### config.mk
export PLATFORM = ihp-sg13g2
export DESIGN_NAME = gp_data_upsizer
export DESIGN_NICKNAME = d
export VERILOG_FILES = /design/src/rtl/gp_data_upsizer_pkg.sv /design/src/rtl/gp_upsizer_pack.sv /design/src/rtl/gp_data_upsizer.sv
export SDC_FILE = /design/constraint.sdc
export NUM_CORES = 1
export LEC_CHECK = 0
export ABC_AREA = 1
export BUFFER_PORTS_ARGS = -buffer_cell sg13g2_buf_4
export CORE_ASPECT_RATIO = 0.8
export CORE_MARGIN = 20
export CORE_UTILIZATION = 51
export DETAILED_ROUTE_END_ITERATION = 7
export PLACE_DENSITY = 0.89
export SLEW_MARGIN = 20
export SYNTH_ARGS = -nofsm -noshare
export SYNTH_HDL_FRONTEND = slang
export SYNTH_SLANG_ARGS = --single-unit
### constraint.sdc
create_clock -name clk_i -period 0.95 [get_ports clk_i]
set_input_delay 0.1425 -clock clk_i [delete_from_list [all_inputs] [get_ports clk_i]]
set_output_delay 0.1425 -clock clk_i [all_outputs]
set_load 0.02 [all_outputs]
### src/rtl/gp_data_upsizer_pkg.sv
// rtl/gp_data_upsizer_pkg.sv - shared helpers for the gp_data_upsizer narrow-to-wide converter
package gp_data_upsizer_pkg;

  localparam int KEEP_MAX = 64;

  // Beat-counter width; never narrower than one bit.
  function automatic int cnt_width(input int ratio);
    return (ratio > 2) ? $clog2(ratio) : 1;
  endfunction

  // Thermometer mask with slots 0..cnt set.
  function automatic logic [KEEP_MAX-1:0] keep_mask(input int unsigned cnt);
    return (KEEP_MAX'(2) << cnt) - KEEP_MAX'(1);
  endfunction

endpackage

### src/rtl/gp_upsizer_pack.sv
// rtl/gp_upsizer_pack.sv - assembly register and slot-write decode for gp_data_upsizer
module gp_upsizer_pack #(
  parameter int DATA_WIDTH_IN = 8,
  parameter int RATIO         = 4,
  parameter int CNT_WIDTH     = 2
) (
  input  logic                             clk_i,
  input  logic [CNT_WIDTH-1:0]             cnt_i,
  input  logic [DATA_WIDTH_IN-1:0]         beat_i,
  input  logic                             wr_en_i,
  output logic [DATA_WIDTH_IN*RATIO-1:0]   word_o
);

  logic [RATIO-2:0][DATA_WIDTH_IN-1:0] r_slots;

  always_ff @(posedge clk_i) begin
    for (int k = 0; k < RATIO - 1; k++) begin
      if (wr_en_i && (cnt_i == CNT_WIDTH'(k))) begin
        r_slots[k] <= beat_i;
      end
    end
  end

  // Word as it would close on this beat: earlier slots, current beat, zeros above.
  always_comb begin
    word_o = '0;
    for (int k = 0; k < RATIO - 1; k++) begin
      if (CNT_WIDTH'(k) < cnt_i) begin
        word_o[k*DATA_WIDTH_IN +: DATA_WIDTH_IN] = r_slots[k];
      end else if (CNT_WIDTH'(k) == cnt_i) begin
        word_o[k*DATA_WIDTH_IN +: DATA_WIDTH_IN] = beat_i;
      end
    end
    if (cnt_i == CNT_WIDTH'(RATIO - 1)) begin
      word_o[(RATIO-1)*DATA_WIDTH_IN +: DATA_WIDTH_IN] = beat_i;
    end
  end

endmodule

### src/rtl/gp_data_upsizer.sv
// rtl/gp_data_upsizer.sv - packs RATIO narrow beats into one registered wide word
// Optional early-close/keep/last sideband enabled by GP_DATA_UPSIZER_LAST_EN.
module gp_data_upsizer
  import gp_data_upsizer_pkg::*;
#(
  parameter int DATA_WIDTH_IN = 8,
  parameter int RATIO         = 4
) (
  input  logic                             clk_i,
  input  logic                             rst_i,
  output logic                             rx_ready_o,
  input  logic                             rx_valid_i,
  input  logic [DATA_WIDTH_IN-1:0]         rx_data_i,
`ifdef GP_DATA_UPSIZER_LAST_EN
  input  logic                             rx_last_i,
  output logic                             tx_last_o,
  output logic [RATIO-1:0]                 tx_keep_o,
`endif
  input  logic                             tx_ready_i,
  output logic                             tx_valid_o,
  output logic [DATA_WIDTH_IN*RATIO-1:0]   tx_data_o
);

  localparam int DATA_WIDTH_OUT = DATA_WIDTH_IN * RATIO;
  localparam int CNT_WIDTH      = cnt_width(RATIO);

  if (RATIO < 2) begin : g_ratio_check
    $error("gp_data_upsizer: RATIO must be >= 2");
  end

  logic [CNT_WIDTH-1:0]      r_cnt;
  logic                      r_tx_valid;
  logic [DATA_WIDTH_OUT-1:0] r_tx_data;
  logic                      w_close;
  logic                      w_rx_xfer;
  logic                      w_tx_xfer;
  logic [DATA_WIDTH_OUT-1:0] w_word;

`ifdef GP_DATA_UPSIZER_LAST_EN
  assign w_close = (r_cnt == CNT_WIDTH'(RATIO - 1)) | rx_last_i;
`else
  assign w_close = (r_cnt == CNT_WIDTH'(RATIO - 1));
`endif

  // Only the closing beat waits for the output register to drain.
  assign rx_ready_o = ~w_close | ~r_tx_valid | tx_ready_i;
  assign w_rx_xfer  = rx_valid_i & rx_ready_o;
  assign w_tx_xfer  = r_tx_valid & tx_ready_i;

  gp_upsizer_pack #(
    .DATA_WIDTH_IN (DATA_WIDTH_IN),
    .RATIO         (RATIO),
    .CNT_WIDTH     (CNT_WIDTH)
  ) u_pack (
    .clk_i   (clk_i),
    .cnt_i   (r_cnt),
    .beat_i  (rx_data_i),
    .wr_en_i (w_rx_xfer & ~w_close),
    .word_o  (w_word)
  );

  always_ff @(posedge clk_i) begin
    if (rst_i) begin
      r_cnt      <= '0;
      r_tx_valid <= 1'b0;
    end else begin
      if (w_rx_xfer) begin
        r_cnt <= w_close ? '0 : r_cnt + CNT_WIDTH'(1);
      end
      if (w_rx_xfer && w_close) begin
        r_tx_valid <= 1'b1;
      end else if (w_tx_xfer) begin
        r_tx_valid <= 1'b0;
      end
    end
  end

  always_ff @(posedge clk_i) begin
    if (w_rx_xfer && w_close) begin
      r_tx_data <= w_word;
    end
  end

`ifdef GP_DATA_UPSIZER_LAST_EN
  logic             r_tx_last;
  logic [RATIO-1:0] r_tx_keep;

  always_ff @(posedge clk_i) begin
    if (rst_i) begin
      r_tx_last <= 1'b0;
      r_tx_keep <= '0;
    end else if (w_rx_xfer && w_close) begin
      r_tx_last <= rx_last_i;
      r_tx_keep <= RATIO'(keep_mask(32'(r_cnt)));
    end
  end

  assign tx_last_o = r_tx_last;
  assign tx_keep_o = r_tx_keep;
`endif

  assign tx_valid_o = r_tx_valid;
  assign tx_data_o  = r_tx_data;

endmodule
==> results.md, run 1 <==
* Area Growth Syn to Fin at 41.7%
* DRT Wirelength at around 11 mm
* Root buffer cell: buf_4
* Worst setup EP type: output port
* NetSw at 1.67 mW
* Clock Sinks at 59
* Clock transition at path regs at 0.03 ns
* Finished Layout Cells at 490
* Combinational power share at 17.7%
* Initial Util at 54.6%
* Chip Height at 129 µm
* Worst EP arrival at 0.85 ns
* Status: complete, but fails checks
* Row count at 22
* Critical path launch point type: register
* Clock latency on the worst-skew pair at between 0.3 and 0.4 ns
* Min-delay src: rx_data_i[4]
* CTS tree: built
* Sequential share of the synthesized area at 57.4%
* Min-Delay Path Class: primary input to register
* Final worst slack at -0.0416 ns
* Metal2 wire length at approximately 6 mm
* DR iter-0 viols at 145
* Max clock buf depth at 2
* Crit path kind: register to output port
* HPWL Detailed at around 7.7 mm
* Setup TNS Final at -0.0416 ns
* Netlist cell types at 18
* DP Cell Count at 445
* Crit share post-route at 104%
* ANT cells at 0
* # setup viols final at 1
* Hold path depth at 3
* Synth warn at 1
* Nets at 499
* F_max at 1.01 GHz
* Worst R2R Setup Slack at 0.01 ns
* Die span in x at 151 µm
* IO Port Bufs at 45
* WL/cell at 21.8 µm
* Worst path required time at around 0.81 ns
* Hold EP: tx_data_o[28]
* Full die area at 19,500 µm²
* Max Slew Vio Count at 0
* Initial antenna violation count at 0
* Htree depth at 4
* Power Dens Cells at 1100 nW/µm²
* First-pass GRT wire length at 16.0 mm
* Max-fanout violation count at 1
* Worst R2R Start: r_cnt[1]
* Routed Antenna Nets at 0
* Synth Area per Inst at 15.4 µm²
* Layout Skew at 0.00464 ns
* Gate Count Post-Synth at 327
* Vias in the first global route at between 2k and 3k
* Core footprint at 9220 µm²
* Crit path time final at 0.992 ns
* Post-synth design cell area at 5030 µm²
* Top Ports at 46
* WL Metal4 at 453 µm
* GRT overflow at 0
* Yosys reg bits at 59
* Tap Cells at 0
* Clk pwr share at 25.5%
* Gpl congestion at 0.489
* Failing checks: fanout limit, setup timing
* Fraction of layout cells with a size suffix above 1 at 25.1%
* Internal power at 6.16 mW
* CTS Buf Count at 17
* Router iterations before antenna repair at 4
* Pre-CTS worst setup slack at -0.0236 ns
* Reg power frac at 56.8%
* Leak at between 150 and 200 nW
* R2R cell count at 5
* Layout Utilization at 77.4%
* Switch share at 21.3%
* Gr usage total at 7.67%
* Vias at between 2k and 2.5k
* WL Metal3 at 4.33 mm
* Avg Vias per Cell at 5.07
* Fill count at 358
* Slew Limit Headroom at between 90% and 100%
* Slew @ Worst Pin at 0.190 ns
* Drc violations at 0
* CP max FO at 6
* Largest net degree at the start of global routing at 17
* RSZ-0062 raised after global routing: true
* DR top layer: Metal4
* Final number of hold-violating endpoints at 0
* Worst IR Drop VDD at between 9 and 10 mV
* Max Cap Violations at 0
* R2R Path End: tx_data_o[4]
* Tot Pwr at 7.83 mW
-- metal layers --
layer	track usage, %	up-vias
Metal3	11.9	76
Metal4	0	0
Metal2	19.7	1098
Metal5	0	-
Metal1	-	1309
-- area by class of cell --
class | instances | area (µm²) | area share, %
Tie cell | 59 | 428 | 6.00
Multi-Input combinational cell | 227 | 1840 | 25.8
Timing Repair Buffer | 97 | 1400 | 19.6
Inverter | 26 | 147 | 2.06
Sequential cell | 59 | 2900 | 40.6
Clock inverter | 5 | 27.2 | 0.381
Clock buffer | 17 | 392 | 5.49
-- worst max path at each step --
stage,startpoint,end,slack (ns)
6_report,r_cnt[1],rx_ready_o,-0.04
5_1_grt,r_cnt[1],rx_ready_o,-0.09
4_1_cts,tx_valid_o,rx_ready_o,-0.04
3_5_place_dp,r_cnt[1],tx_data_o[22],-0.02
3_3_place_gp,rx_valid_i,tx_data_o[6],0.05
2_1_floorplan,r_cnt[1],tx_data_o[2],0.04
-- metrics by stage --
step	instance area (µm²)	hold WS, ns
floorplan	5460	0.195
global placement	6260	0.277
detailed placement	6260	0.282
CTS	6790	0.0138
global route	7130	0.0205
finish	7130	0.0232
-- critical path, stage by stage, from the launching register on --
cell and delay (ns):
dfrbpq_2 0.22, nand2_2 0.07, nand2b_2 0.13, buf_4 0.10
-- synth_stat cells, drive strengths merged --
library cell,instances,area [µm²]
nor3,9,81.6
nor2b,10,90.7
xnor2,1,14.5
tiehi,1,7.26
nand2b,1,9.07
a21oi,3,27.2
nand2,165,1210
inv,26,142
dfrbpq,59,2890
nor2,12,102
nand3,2,18.1
buf,14,227
o21ai,24,218
-- layout by cell type (no fill, tap or decap), types with 5 or more instances in the layout --
master	netlist	final
buf_4	3	47
buf_2	3	15
nor3_1	9	9
nor2_2	4	5
buf_1	2	15
dfrbpq_1	59	56
buf_8	6	28
o21ai_1	24	24
tiehi	1	59
nor2b_1	10	9
nor2_1	8	7
nand2_2	3	20
dlygate4sd3_1	0	7
nand2_1	162	145
inv_1	26	30
-- power by group through the flow --
stage	Sequential [mW]	Combinational, mW	Clock (mW)
floorplan	4.57	0.521	0
global placement	4.43	1.26	0
detailed placement	4.45	1.31	0
CTS	4.43	1.33	2.03
global route	4.49	1.53	2.14
finish	4.44	1.39	1.99
-- kinds of logic (layout without fill, tap and decap cells) --
group / after synthesis / in the layout / share of synthesized area (%)
xor+xnor: 1 / 1 / 0.288
other cells: 1 / 59 / 0.144
buf+inv: 40 / 145 / 7.32
compound gates: 27 / 27 / 4.86
flops: 59 / 59 / 57.4
simple gates: 199 / 199 / 30.0
-- state kept, by name, indices dropped and copies added (netlist names) --
signal / flops
tx_data_o: 32
u_pack.r_slots: 24
r_cnt: 2
tx_valid_o: 1
-- what timing repair did --
action,CTS,global route
pin swaps,0,4
setup buffers,2,15
setup endpoints to repair,11,42
hold buffers,5,2
hold endpoints to repair,7,2
gates resized for setup,5,42
Note: power is estimated with default switching activity, not from simulation.
==> inputs of run 2 (changes only) <==
--- a/config.mk
+++ b/config.mk
@@ -6,12 +6,12 @@
 export NUM_CORES = 1
 export LEC_CHECK = 0
 export ABC_AREA = 1
-export BUFFER_PORTS_ARGS = -buffer_cell sg13g2_buf_4
 export CORE_ASPECT_RATIO = 0.8
 export CORE_MARGIN = 20
-export CORE_UTILIZATION = 51
+export CORE_UTILIZATION = 55
 export DETAILED_ROUTE_END_ITERATION = 7
-export PLACE_DENSITY = 0.89
+export DONT_BUFFER_PORTS = 1
+export PLACE_DENSITY = 0.88
 export SLEW_MARGIN = 20
 export SYNTH_ARGS = -nofsm -noshare
 export SYNTH_HDL_FRONTEND = slang
==> results.md, run 2 (synthesized netlist as in run 1, its figures left out) <==
* Slew @ Worst Pin at 0.184 ns (was 0.190 ns)
* Max Slew Vio Count at 0 (unchanged)
* Pre-CTS worst setup slack at -0.0246 ns (was -0.0236 ns)
* Max-fanout violation count at 1 (unchanged)
* Avg Vias per Cell at 5.54 (was 5.07)
* Vias at 2,487 (was 2,483)
* Finished Layout Cells at 449 (was 490)
* Largest net degree at the start of global routing at 17 (unchanged)
* Crit share post-route at 105% (was 104%)
* Power Dens Cells at 1150 nW/µm² (was 1100 nW/µm²)
* Full die area at 18,500 µm² (was 19,500 µm²)
* Crit path time final at 1.00 ns (was 0.992 ns)
* F_max at 1.00 GHz (was 1.01 GHz)
* Row count at 21 (was 22)
* DR iter-0 viols at 222 (was 145)
* Max FFs per register at 32 (unchanged)
* Core footprint at 8460 µm² (was 9220 µm²)
* Worst IR Drop VDD at 13.6 mV (was 9.41 mV)
* Dpl cell area at 5590 µm² (was 6260 µm²)
* Htree depth at 4 (unchanged)
* Layout Skew at 0.00214 ns (was 0.00464 ns)
* Worst setup EP type: output port (unchanged)
* Slew Limit Headroom at 92.6% (was 92.4%)
* Setup TNS Final at -0.0602 ns (was -0.0416 ns)
* Initial Util at 59.5% (was 54.6%)
* Worst EP arrival at 0.86 ns (was 0.85 ns)
* Initial antenna violation count at 0 (unchanged)
* Clock latency on the worst-skew pair at 0.32 ns (was 0.33 ns)
* Fraction of layout cells with a size suffix above 1 at 14.3% (was 25.1%)
* DP Cell Count at 405 (was 445)
* GRT overflow at 0 (unchanged)
* Min-Delay Path Class: primary input to register (unchanged)
* CTS tree: built (unchanged)
* Critical path launch point type: register (unchanged)
* Gpl congestion at 0.496 (was 0.489)
* Drc violations at 0 (unchanged)
* Top Ports at 46 (unchanged)
* Final number of hold-violating endpoints at 0 (unchanged)
* Vias in the first global route at 2,321 (was 2,517)
* Final hold slack at 0.0167 ns (was 0.0232 ns)
* Leak at 167 nW (was 196 nW)
* Final worst slack at -0.0496 ns (was -0.0416 ns)
* Tot Pwr at 7.45 mW (was 7.83 mW)
* Status: complete, but fails checks (unchanged)
* CP max FO at 2 (was 6)
* # setup viols final at 3 (was 1)
* Gr usage total at 7.79% (was 7.67%)
* RSZ-0062 raised after global routing: true (unchanged)
* Max Cap Violations at 0 (unchanged)
* Tap Cells at 0 (unchanged)
* Root buffer cell: buf_4 (unchanged)
* First-pass GRT wire length at 15.5 mm (was 16.0 mm)
* Crit path kind: register to output port (unchanged)
* Area Growth Syn to Fin at 28.2% (was 41.7%)
* HPWL Detailed at 7.30 mm (was 7.74 mm)
* Router iterations before antenna repair at 4 (unchanged)
* Die span in x at 147 µm (was 151 µm)
* ANT cells at 0 (unchanged)
* Clock Sinks at 59 (unchanged)
* Most common cell after layout, fill and taps aside: nand2_1 (unchanged)
* Worst path required time at 0.81 ns (about the same)
* CTS Buf Count at 17 (unchanged)
* Layout Utilization at 76.3% (was 77.4%)
* WL/cell at 25.6 µm (was 21.8 µm)
* Chip Height at 126 µm (was 129 µm)
* Clock transition at path regs at 0.03 ns (about the same)
* Routed Antenna Nets at 0 (unchanged)
* IO Port Bufs at 0 (was 45)
* DRT Wirelength at 11.5 mm (was 10.7 mm)
* Max clock buf depth at 2 (unchanged)
* Failing checks: fanout limit, setup timing (unchanged)
* Cell area after layout at 6450 µm² (was 7130 µm²)
* Nets at 458 (was 499)
* Most frequent cells in the layout: nand2_1, tiehi, dfrbpq_1 (unchanged)
==> run 2: routing by layer <==
| metal | GRT usage (%) | up-vias | part of all wire, % | wire length, µm |
|---|---|---|---|---|
| Metal5 | 0 | - | 0.63 | 72 |
| Metal3 | 12.0 | 143 | 40 | 4560 |
| Metal1 | - | 1234 | - | - |
| Metal4 | 0.707 | 8 | 9.8 | 1130 |
| Metal2 | 19.4 | 1102 | 50 | 5710 |
==> run 2: area by class of cell <==
| cell class | count | area [µm²] |
|---|---|---|
| Clock buffer | 17 | 392 |
| Fill cell | 381 | 2000 |
| Multi-Input combinational cell | 227 | 1810 |
| Inverter | 26 | 147 |
| Sequential cell | 59 | 2890 |
| Tie cell | 59 | 428 |
| Clock inverter | 5 | 27.2 |
| Timing Repair Buffer | 56 | 760 |
==> run 2: final timing paths <==
check / to / slack (ns) / depth (start not counted) / from
worst max-delay path: rx_ready_o / -0.05 / 4 / tx_valid_o
worst min-delay path: tx_data_o[12] / 0.02 / 4 / rx_data_i[4]
worst max register to register: u_pack.r_slots[15] / -0.01 / 6 / r_cnt[1]
worst min register to register: u_pack.r_slots[13] / 0.30 / 2 / u_pack.r_slots[13]
==> run 2: worst max-delay path: stages (launching register included) <==
cell      delay (ns)
dfrbpq_1        0.18
nor2b_2         0.11
buf_1           0.08
nand2b_1        0.07
buf_2           0.11
==> run 2: power breakdown <==
part | switching (mW) | internal, mW
registers | 0.461 | 4.20
logic | 0.453 | 0.349
clock network | 0.698 | 1.28
total | 1.61 | 5.83
==> run 2: what timing repair did <==
item / CTS / global route
setup buffers: 3 / 9
hold buffers: 10 / 0
resized for setup: 7 / 33
endpoints found under the hold margin: 45 / 0
pin swaps: 1 / 10
endpoints found under the setup margin: 18 / 56
==> inputs of run 3 (changes only) <==
--- a/config.mk
+++ b/config.mk
@@ -5,10 +5,10 @@
 export SDC_FILE = /design/constraint.sdc
 export NUM_CORES = 1
 export LEC_CHECK = 0
-export ABC_AREA = 1
+export ABC_AREA = 0
 export CORE_ASPECT_RATIO = 0.8
 export CORE_MARGIN = 20
-export CORE_UTILIZATION = 55
+export CORE_UTILIZATION = 54
 export DETAILED_ROUTE_END_ITERATION = 7
 export DONT_BUFFER_PORTS = 1
 export PLACE_DENSITY = 0.88
==> results.md, run 3 <==
* Status: complete, but fails checks (unchanged)
* Failing checks: hold timing, fanout limit, setup timing (was fanout limit, setup timing)
* Gate Count Post-Synth at 143 (was 327)
* Yosys reg bits at 59 (unchanged)
* Initial antenna violation count at 0 (unchanged)
* Die span in x at 139 µm (was 147 µm)
* IO Port Bufs at 0 (unchanged)
* Final worst slack at -0.0258 ns (was -0.0496 ns)
* Largest net degree at the start of global routing at 17 (unchanged)
* GRT overflow at 0 (unchanged)
* Crit path time final at 0.976 ns (was 1.00 ns)
* Slew Limit Headroom at 92.6% (about the same)
* Root buffer cell: buf_4 (unchanged)
* Synth Area per Inst at 29.8 µm² (was 15.4 µm²)
* Setup TNS Final at -0.0300 ns (was -0.0602 ns)
* Row count at 20 (was 21)
* Slew @ Worst Pin at 0.186 ns (was 0.184 ns)
* Vias in the first global route at 1,437 (was 2,321)
* Max incr delay on CP at 0.18 ns (about the same)
* First-pass GRT wire length at 9.96 mm (was 15.5 mm)
* Gr usage total at 5.77% (was 7.79%)
* Max clock buf depth at 2 (unchanged)
* Critical path launch point type: register (unchanged)
* Max Slew Vio Count at 0 (unchanged)
* NetSw at 1.43 mW (was 1.61 mW)
* DRT Wirelength at 6.56 mm (was 11.5 mm)
* Yosys top cell area share at 67.8% (was 57.4%)
* Crit path kind: register to output port (unchanged)
* Worst setup EP type: output port (unchanged)
* Worst EP arrival at 0.83 ns (was 0.86 ns)
* Largest family of logic cells by synthesized area: multiplexers (was simple AND/OR/NAND/NOR gates)
* Mux contribution to synthesized area at 23.9% (was 0%)
* Main synth FF type: dfrbpq_1 (unchanged)
* Netlist cell types at 17 (was 18)
* Worst path required time at 0.81 ns (about the same)
* Area Growth Syn to Fin at 30.8% (was 28.2%)
* HPWL Detailed at 4.72 mm (was 7.30 mm)
* Clock Sinks at 59 (unchanged)
* Avg Vias per Cell at 4.92 (was 5.54)
* CTS Hold Bufs at 10 (unchanged)
* ANT cells at 0 (unchanged)
* Compound-Gate Fraction of Synth Area at 2.51% (was 4.86%)
* Drc violations at 0 (unchanged)
* Core footprint at 7480 µm² (was 8460 µm²)
* DR iter-0 viols at 31 (was 222)
* Max-fanout violation count at 1 (unchanged)
* Top cells by count, synth: dfrbpq_1, mux2_1, a21o_1 (was nand2_1, dfrbpq_1, inv_1)
* Power Dens Cells at 1360 nW/µm² (was 1150 nW/µm²)
* Gpl congestion at 0.515 (was 0.496)
* Top-count cell post-synth: dfrbpq_1 (was nand2_1)
* Clk pwr share at 25.9% (was 26.6%)
* Clock latency on the worst-skew pair at 0.32 ns (about the same)
* Max FFs per register at 32 (unchanged)
* XOR/XNOR Fraction of Synth Area at 0.340% (was 0.288%)
* Post-synth top area cell: dfrbpq_1 (unchanged)
* Layout Skew at 0.00360 ns (was 0.00214 ns)
* Most common cell after layout, fill and taps aside: tiehi (was nand2_1)
* Combinational power share at 8.6% (was 10.8%)
* Chip Height at 119 µm (was 126 µm)
* # setup viols final at 4 (was 3)
* Final hold slack at -0.00909 ns (was 0.0167 ns)
* Htree depth at 4 (unchanged)
* WL Metal3 at 2.96 mm (was 4.56 mm)
* Reg power frac at 65.5% (was 62.7%)
* Synth warn at 1 (unchanged)
* Dominant cells by area after synthesis: dfrbpq_1, mux2_1, buf_8, a21o_1, mux2_2 (was dfrbpq_1, nand2_1, o21ai_1, buf_8, inv_1)
* CTS tree: built (unchanged)
* CP max FO at 2 (unchanged)
* Router iterations before antenna repair at 4 (unchanged)
* Nets at 262 (was 458)
* Leak at 166 nW (was 167 nW)
* Simple-gate area share of the yosys netlist at 2.81% (was 30.0%)
* Post-synth design cell area at 4270 µm² (was 5030 µm²)
* RSZ-0062 raised after global routing: true (unchanged)
* Max Cap Violations at 0 (unchanged)
* Initial Util at 57.1% (was 59.5%)
* Worst IR Drop VDD at 7.96 mV (was 13.6 mV)
* Crit share post-route at 103% (was 105%)
* Switch share at 18.9% (was 21.7%)
* Tap Cells at 0 (unchanged)
* F_max at 1.02 GHz (was 1.00 GHz)
* Min-Delay Path Class: primary input to register (unchanged)
* Routed Antenna Nets at 0 (unchanged)
* Worst R2R Setup Slack at 0 ns (was -0.01 ns)
* Clock transition at path regs at 0.03 ns (about the same)
* Internal power at 6.15 mW (was 5.83 mW)
* Final number of hold-violating endpoints at 1 (was 0)
* Sequential share of the synthesized area at 67.8% (was 57.4%)
* Top Ports at 46 (unchanged)
* Most frequent cells in the layout: tiehi, dfrbpq_1, mux2_1 (was nand2_1, tiehi, dfrbpq_1)
* WL/cell at 25.9 µm (was 25.6 µm)
* Full die area at 16,700 µm² (was 18,500 µm²)
* Vias at 1,246 (was 2,487)
* CTS Buf Count at 17 (unchanged)
* Crit-path slowest cell: dfrbpq_2 (was dfrbpq_1)
* WL Metal4 at 18 µm (was 1.13 mm)
* Fraction of layout cells with a size suffix above 1 at 17.8% (was 14.3%)
* Critical Path, Cell by Cell: nor2b_2 > nand3_1 > buf_2 (was nor2b_2 > buf_1 > nand2b_1 > buf_2)
* Metal2 wire length at 3.59 mm (was 5.71 mm)
## run 3: worst max-delay path: cells and delay by family (launching register included)
family	cells	cell delay, ns
AND/OR/NAND/NOR	2	0.20
flip-flops	1	0.18
buffers and inverters	1	0.12
## run 3: cell families after synthesis
| kind of cell | Yosys count |
|---|---|
| buffers and inverters | 6 |
| AO/OA/AOI/OAI | 9 |
| AND/OR/NAND/NOR | 11 |
| XOR/XNOR | 1 |
| flip-flops | 59 |
| other | 1 |
| multiplexers | 56 |
## run 3: what timing repair did
item                       4_1_cts  5_1_grt
setup buffers                    2        7
hold endpoints to repair        35        1
pin swaps                        1        4
cloned                           0        0
setup endpoints to repair        4       33
resized for setup                9        9
## run 3: final cells by class
class                      count  area, µm²
clock buffer                  17        392
tie                           59        428
fill                         288       1890
clock inverter                 5       27.2
inverter                       2       10.9
multi-input combinational     77       1270
sequential                    59       2890
timing repair buffer          34        562
## run 3: power groups by stage
| stage | registers (mW) | clock network, mW | logic (mW) |
|---|---|---|---|
| after floorplan | 4.87 | 0 | 0.524 |
| after global placement | 5.02 | 0 | 0.567 |
| after detailed placement | 5.04 | 0 | 0.589 |
| after CTS | 5.01 | 2.01 | 0.638 |
| after global routing | 5.06 | 2.09 | 0.708 |
| final | 4.97 | 1.97 | 0.650 |
## run 3: path summary, 6_finish.rpt
check,startpoint,to,depth (start not counted)
min reg2reg,u_pack.r_slots[6],tx_data_o[6],1
min,tx_ready_i,r_cnt[0],3
max reg2reg,r_cnt[0],tx_data_o[17],5
max,tx_valid_o,rx_ready_o,3
## run 3: through the flow
stage | instances | power (mW) | area [µm²] | setup slack [ns] | utilization [%]
finish | 253 | 7.58 | 5580 | -0.0258 | 74.7
global placement | 212 | 5.59 | 4770 | 0.0391 | 63.8
detailed placement | 212 | 5.63 | 4770 | 0.00404 | 63.8
floorplan | 201 | 5.40 | 4690 | -0.00146 | -
global route | 253 | 7.86 | 5580 | -0.0834 | 74.7
CTS | 246 | 7.66 | 5410 | -0.0366 | 72.3
## run 3: per-layer routing
metal	part of all wire (%)	vias up	global-route usage, %
Metal1	-	723	-
Metal3	45	4	9.45
Metal2	55	519	14.3
Metal4	0.27	0	0
Metal5	0	-	0
